This run uses the ASAP7 PDK with modified .lib files. The gates' delay, capacitance and power values were changed, so the results differ from those of the original ASAP7. The other PDK files (.lef, .gds, wire RC) are unchanged.

## src/rtl/mux_rr_arbiter_pkg.sv

```systemverilog
// Shared definitions for the round-robin mux arbiter: state encoding,
// requester count and the rotating-priority winner search.
package mux_rr_arbiter_pkg;

  localparam int N_REQ = 4;

  typedef enum logic {
    IDLE = 1'b0,
    OWN  = 1'b1
  } arbState_e;

  // First set request bit, searching upward from ptr with 2-bit wrap.
  function automatic logic [1:0] pickWinner(input logic [N_REQ-1:0] req,
                                            input logic [1:0]       ptr);
    logic [1:0] idx;
    logic [1:0] winner;
    logic       found;
    winner = ptr;
    found  = 1'b0;
    for (int i = 0; i < N_REQ; i++) begin
      idx = ptr + 2'(i);
      if (!found && req[idx]) begin
        winner = idx;
        found  = 1'b1;
      end
    end
    return winner;
  endfunction

  function automatic logic [N_REQ-1:0] oneHot(input logic [1:0] sel);
    return 4'b0001 << sel;
  endfunction

endpackage

```

## src/rtl/mux_rr_arbiter_mux4_sel.sv

```systemverilog
// Plain combinational 4:1 single-bit mux; shared with the existing datapath.
module mux4_sel
  import mux_rr_arbiter_pkg::*;
(
  input  logic [N_REQ-1:0] x,
  input  logic             c1,
  input  logic             c0,
  output logic             y
);

  always_comb begin
    y = x[{c1, c0}];
  end

endmodule

```

## src/rtl/mux_rr_arbiter.sv

```systemverilog
// Round-robin arbiter that owns the select lines of a 4:1 mux and releases
// the owner on done, request withdrawal or a hold-time limit.
module mux_rr_arbiter
  import mux_rr_arbiter_pkg::*;
#(
  parameter int MAX_HOLD = 8,
  parameter int CNT_W    = 8
) (
  input  logic             clk,
  input  logic             rst_n,
  input  logic [N_REQ-1:0] req,
  input  logic             done,
  input  logic [N_REQ-1:0] x,
  output logic [N_REQ-1:0] grant,
  output logic             c1,
  output logic             c0,
  output logic             busy,
  output logic             timeout,
  output logic             y
);

  arbState_e        state_q;
  logic [N_REQ-1:0] grant_q;
  logic [1:0]       sel_q;
  logic             busy_q;
  logic             timeout_q;
  logic [1:0]       ptr_q;
  logic [CNT_W-1:0] holdCnt_q;

  logic [1:0]       winner;
  logic [1:0]       ptr_d;
  logic [CNT_W-1:0] holdCnt_d;
  logic             ownerReq;
  logic             holdLimit;
  logic             releaseNow;
  logic             timeoutHit;
  logic             muxBit;

  always_comb begin
    winner     = pickWinner(req, ptr_q);
    ownerReq   = req[sel_q];
    holdLimit  = (holdCnt_q == CNT_W'(MAX_HOLD - 1));
    releaseNow = done || !ownerReq || holdLimit;
    // A timeout is only flagged when the counter is the sole release cause.
    timeoutHit = holdLimit && !done && ownerReq;
    ptr_d      = sel_q + 2'd1;
    holdCnt_d  = holdCnt_q + CNT_W'(1);
  end

  always_ff @(posedge clk or negedge rst_n) begin
    if (!rst_n) begin
      state_q   <= IDLE;
      grant_q   <= '0;
      sel_q     <= 2'b00;
      busy_q    <= 1'b0;
      timeout_q <= 1'b0;
      ptr_q     <= 2'b00;
      holdCnt_q <= '0;
    end else begin
      timeout_q <= 1'b0;
      case (state_q)
        IDLE: begin
          if (|req) begin
            state_q   <= OWN;
            grant_q   <= oneHot(winner);
            sel_q     <= winner;
            busy_q    <= 1'b1;
            holdCnt_q <= '0;
          end
        end
        OWN: begin
          if (releaseNow) begin
            state_q   <= IDLE;
            grant_q   <= '0;
            busy_q    <= 1'b0;
            ptr_q     <= ptr_d;
            timeout_q <= timeoutHit;
          end else begin
            holdCnt_q <= holdCnt_d;
          end
        end
      endcase
    end
  end

  mux4_sel uMux (
    .x  (x),
    .c1 (sel_q[1]),
    .c0 (sel_q[0]),
    .y  (muxBit)
  );

  assign grant   = grant_q;
  assign c1      = sel_q[1];
  assign c0      = sel_q[0];
  assign busy    = busy_q;
  assign timeout = timeout_q;
  assign y       = busy_q & muxBit;

endmodule

```

## config.mk

```make
export PLATFORM = asap7
export DESIGN_NAME = mux_rr_arbiter
export DESIGN_NICKNAME = d
export VERILOG_FILES = /design/src/rtl/mux_rr_arbiter_pkg.sv /design/src/rtl/mux_rr_arbiter_mux4_sel.sv /design/src/rtl/mux_rr_arbiter.sv
export SDC_FILE = /design/constraint.sdc
export NUM_CORES = 1
export LEC_CHECK = 0
export BUFFER_PORTS_ARGS = -buffer_cell BUFx2_ASAP7_75t_R
export CAP_MARGIN = 20
export CORE_UTILIZATION = 35
export CORNER = TC
export DETAILED_ROUTE_END_ITERATION = 10
export HOLD_SLACK_MARGIN = 2.0
export SKIP_CTS_REPAIR_TIMING = 1
export SLEW_MARGIN = 5
export SYNTH_ARGS = -nofsm -noshare
export SYNTH_HDL_FRONTEND = slang
export SYNTH_SLANG_ARGS = --single-unit
export TC_NLDM_LIB_FILES = /design/modified/asap7sc7p5t_AO_RVT_TT_nldm_211120.lib /design/modified/asap7sc7p5t_INVBUF_RVT_TT_nldm_220122.lib /design/modified/asap7sc7p5t_OA_RVT_TT_nldm_211120.lib /design/modified/asap7sc7p5t_SIMPLE_RVT_TT_nldm_211120.lib /design/modified/asap7sc7p5t_SEQ_RVT_TT_nldm_220123.lib
```

## constraint.sdc

```tcl
# times in ps, capacitances in fF
create_clock -name clk -period 495 [get_ports clk]
set_clock_uncertainty 10 [all_clocks]
set_input_delay 24.75 -clock clk [delete_from_list [all_inputs] [get_ports clk]]
set_output_delay 24.75 -clock clk [all_outputs]
set_load 0.5 [all_outputs]
```

## asap7_excerpts/config.mk

```make
# From asap7/config.mk (excerpt)
# The design's config.mk overrides what is set with ?=.
export DONT_USE_CELLS          = *x1p*_ASAP7* *xp*_ASAP7*
export DONT_USE_CELLS          += SDF* ICG*
export MIN_ROUTING_LAYER       ?= M2
export MIN_CLK_ROUTING_LAYER   ?= M4
export MAX_ROUTING_LAYER       ?= M7
```

## asap7_excerpts/tech.lef

```lef
# From asap7/lef/asap7_tech_1x_201209.lef (excerpt)
LAYER M1
  TYPE ROUTING ;
  DIRECTION VERTICAL ;
  PITCH 0.036 ;
  WIDTH 0.018 ;
END M1
LAYER M2
  TYPE ROUTING ;
  DIRECTION HORIZONTAL ;
  WIDTH 0.018 ;
  PITCH 0.045 0.036 ;
END M2
LAYER M3
  TYPE ROUTING ;
  DIRECTION VERTICAL ;
  PITCH 0.036 ;
  WIDTH 0.018 ;
END M3
LAYER M4
  TYPE ROUTING ;
  DIRECTION HORIZONTAL ;
  PITCH 0.048 ;
  WIDTH 0.024 ;
END M4
LAYER M5
  TYPE ROUTING ;
  DIRECTION VERTICAL ;
  PITCH 0.048 ;
  WIDTH 0.024 ;
END M5
LAYER M6
  TYPE ROUTING ;
  DIRECTION HORIZONTAL ;
  PITCH 0.064 ;
  WIDTH 0.032 ;
END M6
LAYER M7
  TYPE ROUTING ;
  DIRECTION VERTICAL ;
  PITCH 0.064 ;
  WIDTH 0.032 ;
  TYPE ROUTING ;
  DIRECTION VERTICAL ;
END M7
# From asap7/lef/asap7sc7p5t_28_R_1x_220121a.lef (excerpt)
SITE asap7sc7p5t
  CLASS CORE ;
  SIZE 0.054 BY 0.270 ;
END asap7sc7p5t
```

## asap7_excerpts/setRC.tcl

```tcl
# From asap7/setRC.tcl (excerpt)
# kohm/um and fF/um, for estimates until the routed wires are extracted.
set_layer_rc -layer M2 -resistance 4.62311E-02 -capacitance 1.84542E-01
set_layer_rc -layer M3 -resistance 3.63251E-02 -capacitance 1.53955E-01
set_layer_rc -layer M4 -resistance 2.03083E-02 -capacitance 1.89434E-01
set_layer_rc -layer M5 -resistance 1.93005E-02 -capacitance 1.71593E-01
set_layer_rc -layer M6 -resistance 1.18619E-02 -capacitance 1.76146E-01
set_layer_rc -layer M7 -resistance 1.25311E-02 -capacitance 1.47030E-01
set_wire_rc -signal -resistance 3.23151E-02 -capacitance 1.73323E-01
set_wire_rc -clock -resistance 5.13971E-02 -capacitance 1.44549E-01
```

## asap7_excerpts/modified/cells.lib

```liberty
/* Modified .lib (not the original ASAP7 values) */
/* An excerpt, not the whole library; the values are the modified ones that the flow read. It holds,
   for a selection of cell families, the type with the most total area after synthesis (run 1). Some
   cells of the worst setup path after layout (run 1) are included. Some of that path's arcs have
   their delay table, with only the index points near the path's slews and loads. Where several
   tables fit an arc's edges, the slowest sets its delay; tables that set no delay on this path are
   left out. Further tables are examples, with their first few index points only. All files have the
   units and conditions of the first. Everything else is left out. */
/* /design/modified/asap7sc7p5t_AO_RVT_TT_nldm_211120.lib (modified) */
library (asap7sc7p5t_AO_RVT_TT_nldm_211120) {
  delay_model : table_lookup;
  capacitive_load_unit (1,ff);
  leakage_power_unit : "1pW";
  time_unit : "1ps";
  voltage_unit : "1V";
  input_threshold_pct_fall : 50;
  input_threshold_pct_rise : 50;
  nom_voltage : 0.7;
  output_threshold_pct_fall : 50;
  output_threshold_pct_rise : 50;
  slew_lower_threshold_pct_fall : 10;
  slew_lower_threshold_pct_rise : 10;
  slew_upper_threshold_pct_fall : 90;
  slew_upper_threshold_pct_rise : 90;
  lu_table_template (delay_template_7x7_x1) {
    variable_1 : input_net_transition;
    variable_2 : total_output_net_capacitance;
  }
  power_lut_template (power_template_7x7_x1) {
    variable_1 : input_transition_time;
    variable_2 : total_output_net_capacitance;
  }
  cell (AO21x1_ASAP7_75t_R) {
    area : 0.08748;
    leakage_power () {
      value : 150.453;
    }
    pin (Y) {
      direction : output;
      function : "(A1 * A2) + (B)";
      timing () {
        related_pin : "B";
        timing_sense : positive_unate;
        timing_type : combinational;
        when : "(!A1 * A2)";
        cell_fall (delay_template_7x7_x1) {
          index_1 ("5, 10, 20");
          index_2 ("1.44, 2.88, 5.76, 11.52");
          values ( \
            "30.7809, 37.575, 50.0519, 74.2884", \
            "32.3918, 39.1817, 51.6659, 75.909", \
            "35.6667, 42.4678, 54.9614, 79.2114" \
          );
        }
      }
      internal_power () {
        related_pin : "B";
        when : "(!A1 * !A2)";
        rise_power (power_template_7x7_x1) {
          index_1 ("5, 10");
          index_2 ("0.72, 1.44, 2.88");
          values ( \
            "0.0646861, 0.0672806, 0.0694048", \
            "0.0620237, 0.0644717, 0.0666739" \
          );
        }
      }
    }
    pin (A1) {
      direction : input;
      capacitance : 0.589387;
      rise_capacitance : 0.589387;
      fall_capacitance : 0.580328;
    }
    pin (A2) {
      direction : input;
      capacitance : 0.604221;
      rise_capacitance : 0.604221;
      fall_capacitance : 0.603787;
    }
    pin (B) {
      direction : input;
      capacitance : 0.604981;
      rise_capacitance : 0.598381;
      fall_capacitance : 0.604981;
    }
  }
  cell (AO221x1_ASAP7_75t_R) {
    area : 0.1458;
    pin (Y) {
      direction : output;
      function : "(A1 * A2) + (B1 * B2) + (C)";
      timing () {
        related_pin : "B2";
        timing_sense : positive_unate;
        timing_type : combinational;
        when : "(A1 * !A2 * B1 * !C)";
        cell_fall (delay_template_7x7_x1) {
          index_1 ("20, 40");
          index_2 ("5.76, 11.52, 23.04");
          values ( \
            "66.3629, 91.0808, 139.461", \
            "73.9373, 98.657, 147.032" \
          );
        }
      }
    }
    pin (A1) {
      direction : input;
      capacitance : 0.500225;
      rise_capacitance : 0.492816;
      fall_capacitance : 0.500225;
    }
    pin (A2) {
      direction : input;
      capacitance : 0.463862;
      rise_capacitance : 0.461516;
      fall_capacitance : 0.463862;
    }
    pin (B1) {
      direction : input;
      capacitance : 0.548906;
      rise_capacitance : 0.548704;
      fall_capacitance : 0.548906;
    }
    pin (B2) {
      direction : input;
      capacitance : 0.514051;
      rise_capacitance : 0.514051;
      fall_capacitance : 0.508169;
    }
    pin (C) {
      direction : input;
      capacitance : 0.510557;
      rise_capacitance : 0.503767;
      fall_capacitance : 0.510557;
    }
  }
  cell (AO32x1_ASAP7_75t_R) {
    area : 0.11664;
    pin (Y) {
      direction : output;
      function : "(A1 * A2 * A3) + (B1 * B2)";
      timing () {
        related_pin : "A2";
        timing_sense : positive_unate;
        timing_type : combinational;
        when : "(A1 * A3 * B1 * !B2)";
        cell_fall (delay_template_7x7_x1) {
          index_1 ("10, 20, 40, 80");
          index_2 ("0.72, 1.44, 2.88");
          values ( \
            "37.7519, 42.1477, 49.5128", \
            "41.0826, 45.4962, 52.847", \
            "47.6067, 52.0312, 59.4085", \
            "57.6965, 62.323, 69.9502" \
          );
        }
      }
    }
    pin (A1) {
      direction : input;
      capacitance : 0.532543;
      rise_capacitance : 0.528422;
      fall_capacitance : 0.532543;
    }
    pin (A2) {
      direction : input;
      capacitance : 0.441884;
      rise_capacitance : 0.441884;
      fall_capacitance : 0.437973;
    }
    pin (A3) {
      direction : input;
      capacitance : 0.493247;
      rise_capacitance : 0.493247;
      fall_capacitance : 0.488714;
    }
    pin (B1) {
      direction : input;
      capacitance : 0.469634;
      rise_capacitance : 0.469634;
      fall_capacitance : 0.469619;
    }
    pin (B2) {
      direction : input;
      capacitance : 0.425201;
      rise_capacitance : 0.425201;
      fall_capacitance : 0.419202;
    }
  }
}
/* /design/modified/asap7sc7p5t_INVBUF_RVT_TT_nldm_220122.lib (modified) */
library (asap7sc7p5t_INVBUF_RVT_TT_nldm_211120) {
  lu_table_template (delay_template_7x7_x1) {
    variable_1 : input_net_transition;
    variable_2 : total_output_net_capacitance;
  }
  cell (BUFx2_ASAP7_75t_R) {
    area : 0.0729;
    leakage_power () {
      value : 188.268;
    }
    pin (Y) {
      direction : output;
      function : "A";
      timing () {
        related_pin : "A";
        timing_sense : positive_unate;
        timing_type : combinational;
        cell_rise (delay_template_7x7_x1) {
          index_1 ("5, 10");
          index_2 ("1.44, 2.88");
          values ( \
            "13.0257, 15.576", \
            "14.393, 16.8897" \
          );
        }
      }
    }
    pin (A) {
      direction : input;
      capacitance : 0.480851;
      rise_capacitance : 0.480851;
      fall_capacitance : 0.480807;
    }
  }
  cell (INVx1_ASAP7_75t_R) {
    area : 0.04374;
    leakage_power () {
      value : 38.8807;
    }
    pin (Y) {
      direction : output;
      function : "!A";
      timing () {
        related_pin : "A";
        timing_sense : negative_unate;
        timing_type : combinational;
        cell_rise (delay_template_7x7_x1) {
          index_1 ("5, 10, 20");
          index_2 ("0.72, 1.44");
          values ( \
            "8.35765, 11.9079", \
            "10.5262, 14.0552", \
            "14.0278, 18.475" \
          );
        }
      }
    }
    pin (A) {
      direction : input;
      capacitance : 0.619928;
      rise_capacitance : 0.619928;
      fall_capacitance : 0.619647;
    }
  }
}
/* /design/modified/asap7sc7p5t_OA_RVT_TT_nldm_211120.lib (modified) */
library (asap7sc7p5t_OA_RVT_TT_nldm_211120) {
  lu_table_template (delay_template_7x7_x1) {
    variable_1 : input_net_transition;
    variable_2 : total_output_net_capacitance;
  }
  cell (OAI21x1_ASAP7_75t_R) {
    area : 0.11664;
    leakage_power () {
      value : 137.283;
    }
    pin (Y) {
      direction : output;
      function : "(!A1 * !A2) + (!B)";
      timing () {
        related_pin : "A1";
        timing_sense : negative_unate;
        timing_type : combinational;
        cell_rise (delay_template_7x7_x1) {
          index_1 ("5, 10");
          index_2 ("0.72, 1.44");
          values ( \
            "8.67854, 11.0724", \
            "9.95282, 12.3707" \
          );
        }
      }
    }
    pin (A1) {
      direction : input;
      capacitance : 0.88992;
      rise_capacitance : 0.88992;
      fall_capacitance : 0.87764;
    }
    pin (A2) {
      direction : input;
      capacitance : 0.761998;
      rise_capacitance : 0.761998;
      fall_capacitance : 0.761938;
    }
    pin (B) {
      direction : input;
      capacitance : 1.00055;
      rise_capacitance : 0.99884;
      fall_capacitance : 1.00055;
    }
  }
}
/* /design/modified/asap7sc7p5t_SIMPLE_RVT_TT_nldm_211120.lib (modified) */
library (asap7sc7p5t_SIMPLE_RVT_TT_nldm_211120) {
  lu_table_template (delay_template_7x7_x1) {
    variable_1 : input_net_transition;
    variable_2 : total_output_net_capacitance;
  }
  power_lut_template (power_template_7x7_x1) {
    variable_1 : input_transition_time;
    variable_2 : total_output_net_capacitance;
  }
  cell (AND2x2_ASAP7_75t_R) {
    area : 0.08748;
    pin (Y) {
      direction : output;
      function : "(A * B)";
      timing () {
        related_pin : "A";
        timing_sense : positive_unate;
        timing_type : combinational;
        cell_fall (delay_template_7x7_x1) {
          index_1 ("40, 80, 160, 320");
          index_2 ("1.44, 2.88");
          values ( \
            "39.434, 43.3719", \
            "51.6718, 55.9002", \
            "68.9101, 73.5902", \
            "92.6864, 98.0422" \
          );
        }
      }
    }
    pin (A) {
      direction : input;
      capacitance : 0.372161;
      rise_capacitance : 0.372161;
      fall_capacitance : 0.361979;
    }
    pin (B) {
      direction : input;
      capacitance : 0.405268;
      rise_capacitance : 0.405039;
      fall_capacitance : 0.405268;
    }
  }
  cell (AND3x1_ASAP7_75t_R) {
    area : 0.08748;
    leakage_power () {
      value : 93.7068;
    }
    pin (Y) {
      direction : output;
      function : "(A * B * C)";
      internal_power () {
        related_pin : "C";
        rise_power (power_template_7x7_x1) {
          index_1 ("5, 10");
          index_2 ("0.72, 1.44");
          values ( \
            "0.101919, 0.106365", \
            "0.0985673, 0.102809" \
          );
        }
      }
    }
    pin (A) {
      direction : input;
      capacitance : 0.454111;
      rise_capacitance : 0.453609;
      fall_capacitance : 0.454111;
    }
    pin (B) {
      direction : input;
      capacitance : 0.425822;
      rise_capacitance : 0.425822;
      fall_capacitance : 0.416648;
    }
    pin (C) {
      direction : input;
      capacitance : 0.425263;
      rise_capacitance : 0.425263;
      fall_capacitance : 0.415243;
    }
  }
  cell (NAND2x1_ASAP7_75t_R) {
    area : 0.08748;
    leakage_power () {
      value : 116.781;
    }
    pin (Y) {
      direction : output;
      function : "(!A) + (!B)";
      timing () {
        related_pin : "A";
        timing_sense : negative_unate;
        timing_type : combinational;
        cell_rise (delay_template_7x7_x1) {
          index_1 ("5, 10");
          index_2 ("0.72, 1.44");
          values ( \
            "8.19791, 10.5396", \
            "9.55307, 11.9717" \
          );
        }
      }
    }
    pin (A) {
      direction : input;
      capacitance : 1.03969;
      rise_capacitance : 1.03969;
      fall_capacitance : 1.00167;
    }
    pin (B) {
      direction : input;
      capacitance : 1.03985;
      rise_capacitance : 1.03829;
      fall_capacitance : 1.03985;
    }
  }
  cell (NOR2x1_ASAP7_75t_R) {
    area : 0.08748;
    leakage_power () {
      value : 73.0359;
    }
    pin (Y) {
      direction : output;
      function : "(!A * !B)";
      timing () {
        related_pin : "A";
        timing_sense : negative_unate;
        timing_type : combinational;
        cell_rise (delay_template_7x7_x1) {
          index_1 ("5, 10, 20");
          index_2 ("0.72, 1.44");
          values ( \
            "10.2557, 13.356", \
            "11.9173, 15.042", \
            "14.5553, 18.0323" \
          );
        }
      }
    }
    pin (A) {
      direction : input;
      capacitance : 0.881197;
      rise_capacitance : 0.848094;
      fall_capacitance : 0.881197;
    }
    pin (B) {
      direction : input;
      capacitance : 0.895118;
      rise_capacitance : 0.895118;
      fall_capacitance : 0.892945;
    }
  }
  cell (OR4x1_ASAP7_75t_R) {
    area : 0.10206;
    leakage_power () {
      value : 137.682;
    }
    pin (Y) {
      direction : output;
      function : "(A) + (B) + (C) + (D)";
      timing () {
        related_pin : "A";
        timing_sense : positive_unate;
        timing_type : combinational;
        cell_rise (delay_template_7x7_x1) {
          index_1 ("5, 10");
          index_2 ("0.72, 1.44, 2.88");
          values ( \
            "18.6252, 22.8558, 30.8916", \
            "20.9641, 25.1748, 33.218" \
          );
        }
      }
    }
    pin (A) {
      direction : input;
      capacitance : 0.572328;
      rise_capacitance : 0.572328;
      fall_capacitance : 0.568798;
    }
    pin (B) {
      direction : input;
      capacitance : 0.529781;
      rise_capacitance : 0.519431;
      fall_capacitance : 0.529781;
    }
    pin (C) {
      direction : input;
      capacitance : 0.525866;
      rise_capacitance : 0.515548;
      fall_capacitance : 0.525866;
    }
    pin (D) {
      direction : input;
      capacitance : 0.544543;
      rise_capacitance : 0.5326;
      fall_capacitance : 0.544543;
    }
  }
  cell (TIEHIx1_ASAP7_75t_R) {
    area : 0.04374;
    leakage_power () {
      value : 0.797918;
    }
    pin (H) {
      direction : output;
      function : "1";
    }
  }
  cell (XNOR2x2_ASAP7_75t_R) {
    area : 0.16038;
    leakage_power () {
      value : 324.056;
    }
    pin (Y) {
      direction : output;
      function : "(A * B) + (!A * !B)";
      timing () {
        related_pin : "A";
        timing_sense : positive_unate;
        timing_type : combinational;
        when : "B";
        cell_rise (delay_template_7x7_x1) {
          index_1 ("5, 10");
          index_2 ("1.44, 2.88");
          values ( \
            "17.8753, 20.892", \
            "18.8178, 21.8341" \
          );
        }
      }
    }
    pin (A) {
      direction : input;
      capacitance : 0.933749;
      rise_capacitance : 0.929657;
      fall_capacitance : 0.933749;
    }
    pin (B) {
      direction : input;
      capacitance : 0.902734;
      rise_capacitance : 0.902734;
      fall_capacitance : 0.802339;
    }
  }
}
/* /design/modified/asap7sc7p5t_SEQ_RVT_TT_nldm_220123.lib (modified) */
library (asap7sc7p5t_SEQ_RVT_TT_nldm_220123) {
  lu_table_template (delay_template_7x7) {
    variable_1 : input_net_transition;
    variable_2 : total_output_net_capacitance;
  }
  power_lut_template (passive_power_template_7x1) {
    variable_1 : input_transition_time;
  }
  cell (DFFASRHQNx1_ASAP7_75t_R) {
    area : 0.37908;
    leakage_power () {
      value : 398.206;
    }
    pin (QN) {
      direction : output;
      function : "IQN";
      timing () {
        related_pin : "CLK";
        timing_sense : non_unate;
        timing_type : rising_edge;
        cell_fall (delay_template_7x7) {
          index_1 ("20, 40");
          index_2 ("2.88, 5.76");
          values ( \
            "86.0444, 102.028", \
            "92.7889, 108.777" \
          );
        }
      }
    }
    pin (CLK) {
      direction : input;
      capacitance : 0.481415;
      rise_capacitance : 0.481415;
      fall_capacitance : 0.47954;
      internal_power () {
        when : "(!D * !RESETN * !SETN * !QN)";
        rise_power (passive_power_template_7x1) {
          index_1 ("5, 10");
          values ( \
            "0.296386, 0.29316" \
          );
        }
      }
    }
    pin (D) {
      direction : input;
      capacitance : 0.584146;
      rise_capacitance : 0.584146;
      fall_capacitance : 0.581105;
    }
    pin (RESETN) {
      direction : input;
      capacitance : 0.769382;
      rise_capacitance : 0.769382;
      fall_capacitance : 0.766817;
    }
    pin (SETN) {
      direction : input;
      capacitance : 1.12263;
      rise_capacitance : 1.12033;
      fall_capacitance : 1.12263;
    }
    ff (IQN,IQNN) {
      clear : "!SETN";
      clocked_on : "CLK";
      next_state : "!D";
      preset : "!RESETN";
    }
  }
}
```

(results with the modified .lib)
* After elaboration in Yosys (flattened, before gate mapping)
Cells that the tools add are included.
** Storage, ports and cells
- Output and inout bits :: 9
- Bits in registers :: 19
- Word-level logic and storage cells :: 73
** Cells by class
- Add/subtract/negate cells :: 5
- Reduce and logical (&&, ||, !) cells :: 17
- Bitwise gates (word level) :: 2
- $lt $le $gt $ge :: 5
- Mux-type cells :: 32
- Shift operators :: 1
- Eq/ne operators :: 4
** Operators with widths (count)
- $mux 8 :: 2
- $pmux 8 s2 :: 1
- $lt 2x3->1 const B :: 5
- $mux 1 :: 15
- $bmux 1 s2 :: 6
- $add 8x1->8 const B :: 1
- $eq 8x3->1 const B :: 1
- $mux 4 :: 2
- $pmux 4 s2 :: 1
- $reduce_and 2->1 :: 4
- $mux 2 :: 3
- $logic_and 1x1->1 :: 5
- $logic_not 1->1 :: 5
- $add 2x1->2 const B :: 2
- $add 2x2->2 const B :: 2
- $ne 2x2->1 const B :: 2
- $pmux 1 s2 :: 2
- $reduce_or 4->1 :: 1
- $shl 1x2->4 const A :: 1
- $logic_or 1x1->1 :: 2
- $ne 2x1->1 const B :: 1
- $and 1x1->1 :: 1
- $not 1->1 :: 1

* Logic depth before layout (Yosys ltp)
Gate-level depths: netlist (run 1).
- Word-level depth :: 15
- Gate-level depth with buffers :: 7
- Depth with buffers taken out :: 5

* Cells and area by module
A second synthesis (run 1) with hierarchy kept.
** Second synthesis, totals
- Cell total of the unflattened synthesis :: 135
- Area total of the unflattened synthesis :: 17.875 sq um
** By module, submodules not included
- mux_rr_arbiter :: instances 1, area each 17.190 sq um, seq. area each 7.203 sq um, cells each 127
- mux4_sel :: instances 1, area each 0.685 sq um, seq. area each 0.000 sq um, cells each 8

* Worst setup path after synthesis (run 1)
OpenSTA, ideal clock, no wires.
- Path kind :: flip-flop to flip-flop
- Start point :: register holdCnt_q[0]
- End point :: register holdCnt_q[7]
- Data required time :: 475.3 ps
- Arrival :: 313.2 ps
- Path slack :: 162.1 ps
- Library setup time :: 9.7 ps
- Buffers on the path :: 0
- Period minus slack after synthesis :: 332.9 ps
- Cell stages (with the launch flop) :: 6
- Path through :: DFFASRHQNx1 OR3x1 OR3x1 OR4x1 OR3x1 AND3x2
** Between the ends
- Cells in the longest elaborated chain, start to end :: 4
- Elaborated cells between the ends (all ways) :: 7
- Classes of those cells :: 1 x add/sub; 2 x eq/ne; 2 x mux; 2 x reduce/logical
** Ends and longest elaborated chain
- from (decl) :: line mux_rr_arbiter.sv:28 : logic [CNT_W-1:0] holdCnt_q;
- from (signal assigned) :: line mux_rr_arbiter.sv:79 : holdCnt_q <= holdCnt_d;
- branches (longest 4 deep; another with $add 8x1->8)
Parallel ways; which one is timed is not known. The select of a mux whose other input is x is not followed.
A chain may end at the register's enable or synchronous reset.

* Final worst setup path (run 1)
- Start point :: register sel_q[1]
- End point :: register grant_q[3], in the netlist grant[3]
** Between the ends
- Cells in the longest elaborated chain, start to end :: 7
** Ends and longest elaborated chain
- from (decl) :: line mux_rr_arbiter.sv:24 : logic [1:0] sel_q;
- from (signal assigned) :: line mux_rr_arbiter.sv:66 : sel_q <= winner;
- $bmux 1 s2 :: line mux_rr_arbiter.sv:41 : ownerReq = req[sel_q];
- $mux 1 (implied by the code) :: line mux_rr_arbiter.sv:41
- $logic_not 1->1 :: line mux_rr_arbiter.sv:43 : releaseNow = done || !ownerReq || holdLimit;
- $logic_or 1x1->1 (2 in series) :: line mux_rr_arbiter.sv:43
- $ne 2x1->1 (no line)
- $reduce_and 2->1 (no line)
- to (signal assigned) :: line mux_rr_arbiter.sv:65 : grant_q <= oneHot(winner);
- to (decl) :: line mux_rr_arbiter.sv:23 : logic [N_REQ-1:0] grant_q;
No other way between the ends. The select of a mux whose other input is x is not followed.

* Use of the excerpt's cells after synthesis (run 1)
** Instances and area
- DFFASRHQNx1 :: count 19, area of all instances 7.203 sq um
- AO21x1 :: count 14, area of all instances 1.225 sq um
- AND3x1 :: count 9, area of all instances 0.787 sq um
- INVx1 :: count 18, area of all instances 0.787 sq um
- NAND2x1 :: count 9, area of all instances 0.787 sq um
- AO32x1 :: count 5, area of all instances 0.583 sq um
- OAI21x1 :: count 5, area of all instances 0.583 sq um
- NOR2x1 :: count 6, area of all instances 0.525 sq um
- AND2x2 :: count 5, area of all instances 0.437 sq um
- BUFx2 :: count 5, area of all instances 0.364 sq um
- OR4x1 :: count 3, area of all instances 0.306 sq um
- XNOR2x2 :: count 1, area of all instances 0.160 sq um
- AO221x1 :: count 1, area of all instances 0.146 sq um
- TIEHIx1 :: count 1, area of all instances 0.044 sq um
- types not in the excerpt (17) :: count 31, area of all instances 3.455 sq um
- total :: count 132, area of all instances 17.394 sq um

* Worst setup path after layout (run 1), arc by arc
Loads are pin plus wire capacitance. Wire resistance can move a delay away from a plain table lookup.
** Launch
- Path kind :: flip-flop to flip-flop
- Clock arrival at the launching flip-flop :: 35.1 ps
** Arcs
- DFFASRHQNx1 :: pins CLK -> QN, transitions rise -> fall, input wire delay 0.0 ps, input slew 28.1 ps, load 4.21 fF, cell delay 96.0 ps
- AND2x2 :: pins A -> Y, transitions fall -> fall, input wire delay 0.1 ps, input slew 57.8 ps, load 0.73 fF, cell delay 42.9 ps
- AO21x1 :: pins B -> Y, transitions fall -> fall, input wire delay 0.1 ps, input slew 11.5 ps, load 3.20 fF, cell delay 40.8 ps
- AO221x1 :: pins B2 -> Y, transitions fall -> fall, input wire delay 0.4 ps, input slew 35.2 ps, load 12.16 fF, cell delay 97.7 ps
- AND2x2 :: pins A -> Y, transitions fall -> fall, input wire delay 2.4 ps, input slew 121.0 ps, load 2.27 fF, cell delay 63.0 ps
- AO32x1 :: pins A2 -> Y, transitions fall -> fall, input wire delay 0.2 ps, input slew 20.2 ps, load 0.80 fF, cell delay 41.6 ps
** End of the path
- Arrival :: 420.4 ps
- Data required time :: 512.2 ps
- Path slack :: 91.8 ps

(results with the modified .lib)
==> out/metrics.yaml, run 1 <==
outcome:
  status: "complete, no violations"
detailed_routing:
  first_iter_violations: 32
  drcViolationCount: 0
  wl_m2_um: 125
  via_count: 1351
  ant_nets: 0
  via_per_inst: 6.23
  routed_wl_um: 355
  m4_length_um: 33
  wl_m3_um: 190
  wl_per_cell_um: 1.64
  first_pass_iters: 3
worst_setup_path:
  critical_path.top_delay_family: "compound AO/OA/AOI/OAI gates"
  rrSetupSlack_ps: 92
  endpoint_kind: "flop"
  slowest_stage: "AO221x1"
  path_buf_inv: 0
  crit_fanout: 15
  arrival_ps: 420
  crit_path_start_kind: "flop"
  max_stage_delay_ps: 98
  crit_type: "flop to flop"
  required_ps: 512
  cp_cell_sequence: "AND2x2 -> AO21x1 -> AO221x1 -> AND2x2 -> AO32x1"
  critPathMostFrequentCell: "AND2x2"
timing:
  tightestPinTransition_ps: 154
  post-route-min-period_ps: 403
  setup_violations: 0
  relSlewSlack: 0.519
  rsz0062_at_grt: "false"
  setup_slack_ps: 91.8
  finalSetupTns_ps: 0
  fin_crit_sh: 0.815
  max_freq_mhz: 2480
  hold_violations: 0
  slew_violations: 0
floorplan:
  start_util: 0.367
  dieArea_um2: 81.9
  die_y_um: 9.05
  die_width_um: 9.05
  fp.coreArea_um2: 47.4
  rows: 25
  pin_count: 20
logic_synthesis:
  synthXorXnorAreaFrac: 0.00922
  synth_top_cell_by_area: "DFFASRHQNx1"
  synth_comb_area_leader: "compound AO/OA/AOI/OAI gates"
  synth_compound_area_frac: 0.258
  syn-cell-area_um2: 17.4
  synthAdderAreaFrac: 0
  synth_seq_cells: 19
  yosys_warnings: 1
  synth_cells: 132
  synth-async-reset-ratio: 1.00
  ys_seq_area_frac: 0.414
  yosysTopAreaCellShare: 0.414
  yosys.cell_types.count: 31
  synth.avg_cell_area_um2: 0.132
  synthSimpleGateAreaFrac: 0.225
  synth_ff_type: "DFFASRHQNx1"
  netlist_top_cells_area: "DFFASRHQNx1 (41%), AO21x1 (7.0%), AND3x1 (4.5%), INVx1 (4.5%), NAND2x1 (4.5%)"
job:
  cap_violations: 0
final_layout:
  instances_no_fill: 217
  final_common_cell: "BUFx2"
  multi_input_area_um2: 8.56
  antenna_cells: 0
  fillers: 259
  final_cell_mix: "BUFx2 (25), DFFASRHQNx1 (19), TIEHIx1 (19), INVx1 (18), AO21x1 (14)"
  seqCellArea_um2: 7.20
  fin_area_um2: 20.8
  drive_above_1_share: 0.263
  area_delta_synth_final_pct: 19.4
  nets: 179
pwr:
  p_leak_uw: 0.0156
  p_clk_frac: 0.101
  power_frac_comb: 0.495
  ir_drop_v: 0.00182
  swShare: 0.446
  power_density_mw_per_mm2: 9390
  sequentialPowerShare: 0.404
  internal_power_uw: 108
  switchingPower_uw: 86.9
placed_design:
  place_ws_ps: 98.1
  hpwl_um: 277
  gp_congestion: 0.516
  dp.cells: 210
  dpl-instance-area_um2: 20.3
  portBuffers: 19
global_routing:
  grt_pass1_vias: 1264
  grt_pass1_wl_um: 576
  grt_usage: 0.0573
  globalRoute.totalOverflow: 0
  grt_max_degree: 20
clock_network:
  htree_levels: 1
  cts.sinks: 19
  clk_pin_slew_worst_paths_ps: 28
  insertion_delay_ps: 35
  cts-root-buf: "BUFx2"
  clk_path_buf_depth: 2
  cts_tree: "done"
  cts_made_buffers: 3
worst_hold_path:
  hp-class: "input pin to async pin"
[synth_stat cells (all sizes together), types with 2 or more instances]
cell type,number
AOI21,3
AND4,2
BUF,9
DFFASRHQN,19
AND3,10
NOR2,6
OR2,3
OA21,3
OR4,4
AO22,3
OAI21,5
AO21,14
OR3,3
AO32,5
OA211,2
NAND2,9
AND2,5
INV,19
[layer usage]
layer  vias up  global-route usage  part of all wire
M1         509                   -                 -
M2         748               0.118              0.35
M3          83               0.130              0.54
M4          11              0.0165             0.093
M5           0              0.0108             0.014
M6           0                   0                 0
M7           -                   0                 0
[per-stage QoR]
stage / util / total power (uW) / hold WS, ps
3_3_place_gp: 0.428 / 173 / 15.8
2_1_floorplan: - / 162 / -10.4
5_1_grt: 0.438 / 205 / 5.37
6_report: 0.438 / 195 / 2.89
4_1_cts: 0.434 / 195 / -30.0
3_5_place_dp: 0.428 / 176 / 16.2
[cells by family (layout without fill, tap and decap cells)]
family / count (synthesis) / count (layout)
AOI/OAI and AO/OA: 40 / 40
xor gates and xnor gates: 1 / 1
buffers and inverters: 28 / 45
DFF: 19 / 19
other: 1 / 19
and+or+nand+nor: 43 / 43
[power groups by stage]
stage / clock network, uW / logic [uW] / registers [uW]
after floorplan: 0 / 88.7 / 73.1
after global placement: 0 / 93.7 / 79.5
after detailed placement: 0 / 96.0 / 80.1
after CTS: 20.2 / 96.5 / 78.7
after global routing: 21.4 / 103 / 80.2
final: 19.8 / 96.5 / 78.8
[area by class of cell]
| cell class | count | share of cell area |
|---|---|---|
| multi-input cells | 84 | 0.412 |
| inverters | 19 | 0.0407 |
| well taps | 50 | 0.0702 |
| flip-flops and latches | 19 | 0.347 |
| repair buffers | 22 | 0.0772 |
| clock buffers | 3 | 0.0105 |
| tie cells | 19 | 0.0400 |
| clock inverters | 1 | 0.00281 |
[path summary, 6_finish.rpt]
check,start,end,cells past startpoint
min in group clk,req[3],sel_q[1],4
worst max-delay path,sel_q[1],grant[3],5
worst min-delay path,rst_n,holdCnt_q[3],4
max in group asynchronous,rst_n,grant[2],4
worst max register to register,sel_q[1],grant[3],5
worst min register to register,holdCnt_q[0],holdCnt_q[0],1
[flip-flops by register name, summed over array words and instances (netlist names)]
name and count:
holdCnt_q 8, sel_q 2, busy 1, grant 4, timeout 1, ptr_q 2
state_q 1
[worst reg2reg max path: stages (launching register included)]
cell,delay (ps)
DFFASRHQNx1,96
AND2x2,43
AO21x1,41
AO221x1,98
AND2x2,65
AO32x1,42
Note: power is estimated with default switching activity, not from simulation.
==> run 2: changes to the inputs <==
- ABC_AREA: default -> 1
- clock period: 495 -> 325 ps (I/O delays scaled with it)
(results with the modified .lib)
==> run 2 against run 1 <==
Net effect:
- total power grew to 2.6 times the previous value
- flip-flop and latch count is the same
- final area grew 35%
- routed wire length grew 7.6%
- worst hold slack gained 2.9 ps
- sequential power grew 43%
- largest power group unchanged
- highest routed layer unchanged
==> out/metrics.yaml, run 2 <==
final_layout:
  largest_reg_flops: 8
  nets: 244
  final_cell_mix: "OAI21x1 (38), NAND2x1 (38), BUFx2 (29), INVx1 (27)"
  regMostFlops: "holdCnt_q"
  antenna_cells: 0
  fillers: 356
  drive_above_1_share: 0.263
  area_delta_synth_final_pct: 19.6
  instances_no_fill: 292
clock_network:
  cts_made_buffers: 3
  cts-root-buf: "BUFx2"
  cts_tree: "done"
  insertion_delay_ps: 35
  clk_path_buf_depth: 2
  clk_pin_slew_worst_paths_ps: 26
  cts.sinks: 19
  htree_levels: 1
global_routing:
  grt_max_degree: 20
  grt_pass1_vias: 1424
  grt_pass1_wl_um: 636
  globalRoute.totalOverflow: 0
  grt_usage: 0.0479
floorplan:
  die_y_um: 10.2
  die_width_um: 10.2
  start_util: 0.356
  pin_count: 20
  fp.coreArea_um2: 66.0
  rows: 30
  dieArea_um2: 104
logic_synthesis:
  synth_top_cell_by_area: "DFFASRHQNx1"
  synth-async-reset-ratio: 1.00
  yosys.cell_types.count: 29
  synth_seq_cells: 19
  synth_ff_type: "DFFASRHQNx1"
  synth_common_cells: "NAND2x1 (38), OAI21x1 (38), INVx1 (27), DFFASRHQNx1 (19), NOR2x1 (14)"
  synth_cells: 185
  syn-cell-area_um2: 23.5
  synth.avg_cell_area_um2: 0.127
  yosysTopAreaCellShare: 0.306
  ys_seq_area_frac: 0.306
  yosys_warnings: 1
  netlist_top_cells_area: "DFFASRHQNx1 (31%), OAI21x1 (19%), NAND2x1 (14%), XOR2x2 (7.5%), NOR2x1 (5.2%)"
detailed_routing:
  routed_wl_um: 382
  via_per_inst: 5.47
  drcViolationCount: 0
  ant_nets: 0
  via_count: 1596
  first_pass_iters: 2
  first_iter_violations: 14
  wl_per_cell_um: 1.31
outcome:
  status: "complete, no violations"
worst_hold_path:
  hp-class: "input pin to async pin"
timing:
  relSlewSlack: 0.782
  slew_violations: 0
  fin_crit_sh: 0.914
  setup_violations: 0
  tightestPinTransition_ps: 69.7
  rsz0062_at_grt: "false"
  post-route-min-period_ps: 297
  hold_violations: 0
  max_freq_mhz: 3360
  finalSetupTns_ps: 0
worst_setup_path:
  crit_path_start_kind: "flop"
  crit_type: "flop to flop"
  endpoint_kind: "flop"
  r2r_cells: 8
  arrival_ps: 318
  required_ps: 346
  crit_fanout: 10
pwr:
  swShare: 0.520
  internal_power_uw: 242
  power_density_mw_per_mm2: 17900
  p_leak_uw: 0.0220
  p_clk_frac: 0.062
  p_total_uw: 503
  ir_drop_v: 0.00322
  sequentialPowerShare: 0.224
  switchingPower_uw: 262
  power_frac_comb: 0.714
placed_design:
  hpwl_um: 308
  dp.cells: 281
  portBuffers: 19
  gp_congestion: 0.522
job:
  cap_violations: 0
run 2: changes by cell type after synthesis, sizes merged, moves of 4 or more:
cell,before,now
OAI21,5,38
NAND2,9,38
AO21,14,2
INV,19,31
XOR2,0,11
NOR2,6,16
AND3,10,1
NAND3,0,7
AO32,5,0
AND2,5,1
run 2: path summary, 6_finish.rpt:
| path | start | end | slack, ps |
|---|---|---|---|
| worst max-delay path | state_q | grant[0] | 28 |
| worst min-delay path | rst_n | holdCnt_q[0] | 6 |
| worst max register to register | state_q | grant[0] | 28 |
| worst min register to register | busy | busy | 51 |
| max in group asynchronous | rst_n | ptr_q[0] | 274 |
| min in group clk | done | timeout | 11 |
run 2: kinds of logic after synthesis:
group,count (synthesis),synth area share
AND/OR/NAND/NOR,68,0.284
AO/OA/AOI/OAI,47,0.233
buffers and inverters,38,0.0924
flip-flops,19,0.306
XOR/XNOR,12,0.0819
other,1,0.00186
run 2: layout make-up:
class	count	area [um2]	area share
multi-input combinational	127	14.1	0.501
inverter	31	1.52	0.0539
sequential	19	7.20	0.256
tap	60	1.75	0.0622
tie	19	0.831	0.0296
clock buffer	4	0.292	0.0104
timing repair buffer	32	2.43	0.0866
run 2: power by group through the flow:
stage	clock (uW)	combinational, uW	sequential, uW
after floorplan	0	319	111
after global placement	0	357	117
after detailed placement	0	356	118
after CTS	32.4	357	115
after global routing	34.1	381	115
final	31.2	359	113
run 2: critical path, cell delays in order, from the launching register on:
cell,delay (ps)
DFFASRHQNx1,79
BUFx3,23
INVx5,18
AND4x1,45
NAND3x1,13
NAND2x1,34
NOR2x1,41
NAND2x1,17
OAI21x1,10
run 2: layer usage:
metal  part of all wire  up-vias  GRT usage  wire, um
M1                    -      654          -         -
M2                 0.45      881      0.111       172
M3                 0.46       47     0.0926       176
M4                0.045       14     0.0113        17
M5                0.037        0     0.0185        14
M6                    0        0          0         0
M7                    0        -          0         0
run 2: stage by stage:
stage,hold WS (ps),instance area [um2],setup WS [ps],utilization
finish,5.83,28.1,27.8,0.426
global route,7.72,28.1,17.4,0.426
CTS,-38.2,27.6,7.24,0.418
detailed placement,7.68,27.3,11.9,0.413
global placement,7.43,27.3,14.8,0.413
floorplan,-18.9,24.3,31.1,-
==> run 3: changes to the inputs <==
- clock period: 325 -> 380 ps (I/O delays scaled with it)
(results with the modified .lib)
==> run 3 against run 2 <==
Net effect:
- global-route usage is 0.31 points higher
- non-clock buffer count is 4 lower
- first-iteration DRC count is 36% higher
- via count is 0.50% higher
- critical endpoint is now grant[2]
==> out/metrics.yaml, run 3 (synthesis results as in run 2) <==
timing:
  fin_crit_sh: 0.826
  setup_slack_ps: 66.1
  max_freq_mhz: 3190
  post-route-min-period_ps: 314
  tightestPinTransition_ps: 95.7
  finalSetupTns_ps: 0
  rsz0062_at_grt: "false"
  hold_violations: 0
  relSlewSlack: 0.701
  setup_violations: 0
  slew_violations: 0
clock_network:
  clk_pin_slew_worst_paths_ps: 27
  htree_levels: 1
  cts_tree: "done"
  cts_made_buffers: 3
  insertion_delay_ps: 35
  cts.sinks: 19
  cts-root-buf: "BUFx2"
  clk_path_buf_depth: 2
pwr:
  p_leak_uw: 0.0215
  power_density_mw_per_mm2: 15400
  ir_drop_v: 0.00246
detailed_routing:
  m4_length_um: 25
  drcViolationCount: 0
  routed_wl_um: 390
  first_iter_violations: 19
  wl_m2_um: 171
  first_pass_iters: 2
  ant_nets: 0
  via_count: 1604
  wl_per_cell_um: 1.35
  wl_m3_um: 178
  via_per_inst: 5.57
global_routing:
  grt_max_degree: 20
  globalRoute.totalOverflow: 0
  grt_pass1_wl_um: 675
  grt_pass1_vias: 1466
  grt_usage: 0.0511
worst_setup_path:
  rrSetupSlack_ps: 66
  cp_cell_sequence: "INVx5 -> AND4x1 -> NAND3x1 -> NAND2x1 -> NOR2x1 -> NAND2x1 -> OAI21x1"
  crit_type: "flop to flop"
  crit_path_start_kind: "flop"
  r2r_end: "grant[2]"
  r2r_cells: 7
  critPathMostFrequentCell: "NAND2x1"
  crit_fanout: 10
  endpoint_kind: "flop"
  max_stage_delay_ps: 98
  rr_startpoint: "state_q"
  required_ps: 401
  arrival_ps: 335
  slowest_stage: "DFFASRHQNx1"
final_layout:
  largest_reg_flops: 8
  nets: 240
  antenna_cells: 0
  area_delta_synth_final_pct: 18.2
  final_cell_mix: "OAI21x1 (38), NAND2x1 (38), BUFx2 (28), INVx1 (27)"
  regMostFlops: "holdCnt_q"
  drive_above_1_share: 0.250
worst_hold_path:
  min-delay-start: "done"
  min_to: "timeout"
  hp-class: "input pin to flop"
  hold_path_depth: 5
job:
  cap_violations: 0
placed_design:
  portBuffers: 19
  place_ws_ps: 69.3
  gp_congestion: 0.552
  hpwl_um: 312
floorplan:
  die_y_um: 10.2
  die_width_um: 10.2
  rows: 30
  start_util: 0.356
  dieArea_um2: 104
  pin_count: 20
  fp.coreArea_um2: 66.0
outcome:
  status: "complete, no violations"
-- run 3: changes by cell type in the layout (fill, tap and decap cells not counted), sizes merged --
cell	before	now
BUF	36	32
-- run 3: per-layer routing --
layer / track usage / vias up / part of all wire
M5: 0.0202 / 0 / 0.036
M2: 0.121 / 874 / 0.44
M6: 0 / 0 / 0
M3: 0.0966 / 70 / 0.46
M1: - / 646 / -
M7: 0 / - / 0
M4: 0.0117 / 14 / 0.064
-- run 3: cell type report --
cell class	count	area (um2)
fillers	366	38.3
clock buffers	4	0.292
well taps	60	1.75
flip-flops and latches	19	7.20
tie cells	19	0.831
multi-input cells	127	14.1
repair buffers	28	2.10
inverters	31	1.52
-- run 3: critical path, delay by kind of cell (launching register included) --
family	cells	cell delay, ps
AOI/OAI and AO/OA	1	10
buffers and inverters	1	37
and+or+nand+nor	5	153
DFF	1	98
-- run 3: per-stage QoR --
stage | total power, uW | std cells | hold slack, ps | cell area [um2] | util
6_report | 427 | 288 | 1.59 | 27.8 | 0.421
5_1_grt | 451 | 288 | 2.23 | 27.8 | 0.421
4_1_cts | 430 | 283 | -35.5 | 27.4 | 0.415
3_5_place_dp | 404 | 279 | 10.3 | 27.1 | 0.411
3_3_place_gp | 404 | 279 | 10.4 | 27.1 | 0.411
2_1_floorplan | 367 | 203 | -16.2 | 24.3 | -
-- run 3: where the power goes --
| group | internal (uW) | switching (uW) |
|---|---|---|
| combinational | 113 | 186 |
| sequential | 82.4 | 19.5 |
| clock | 7.79 | 18.8 |
-- run 3: how the worst max path moves through the flow --
stage                  from            to  cells past startpoint
floorplan           state_q  holdCnt_q[4]                      7
detailed placement  state_q      grant[2]                      7
global route        state_q      grant[2]                      7
global placement    state_q      grant[2]                      7
CTS                 state_q      grant[2]                      7
finish              state_q      grant[2]                      7
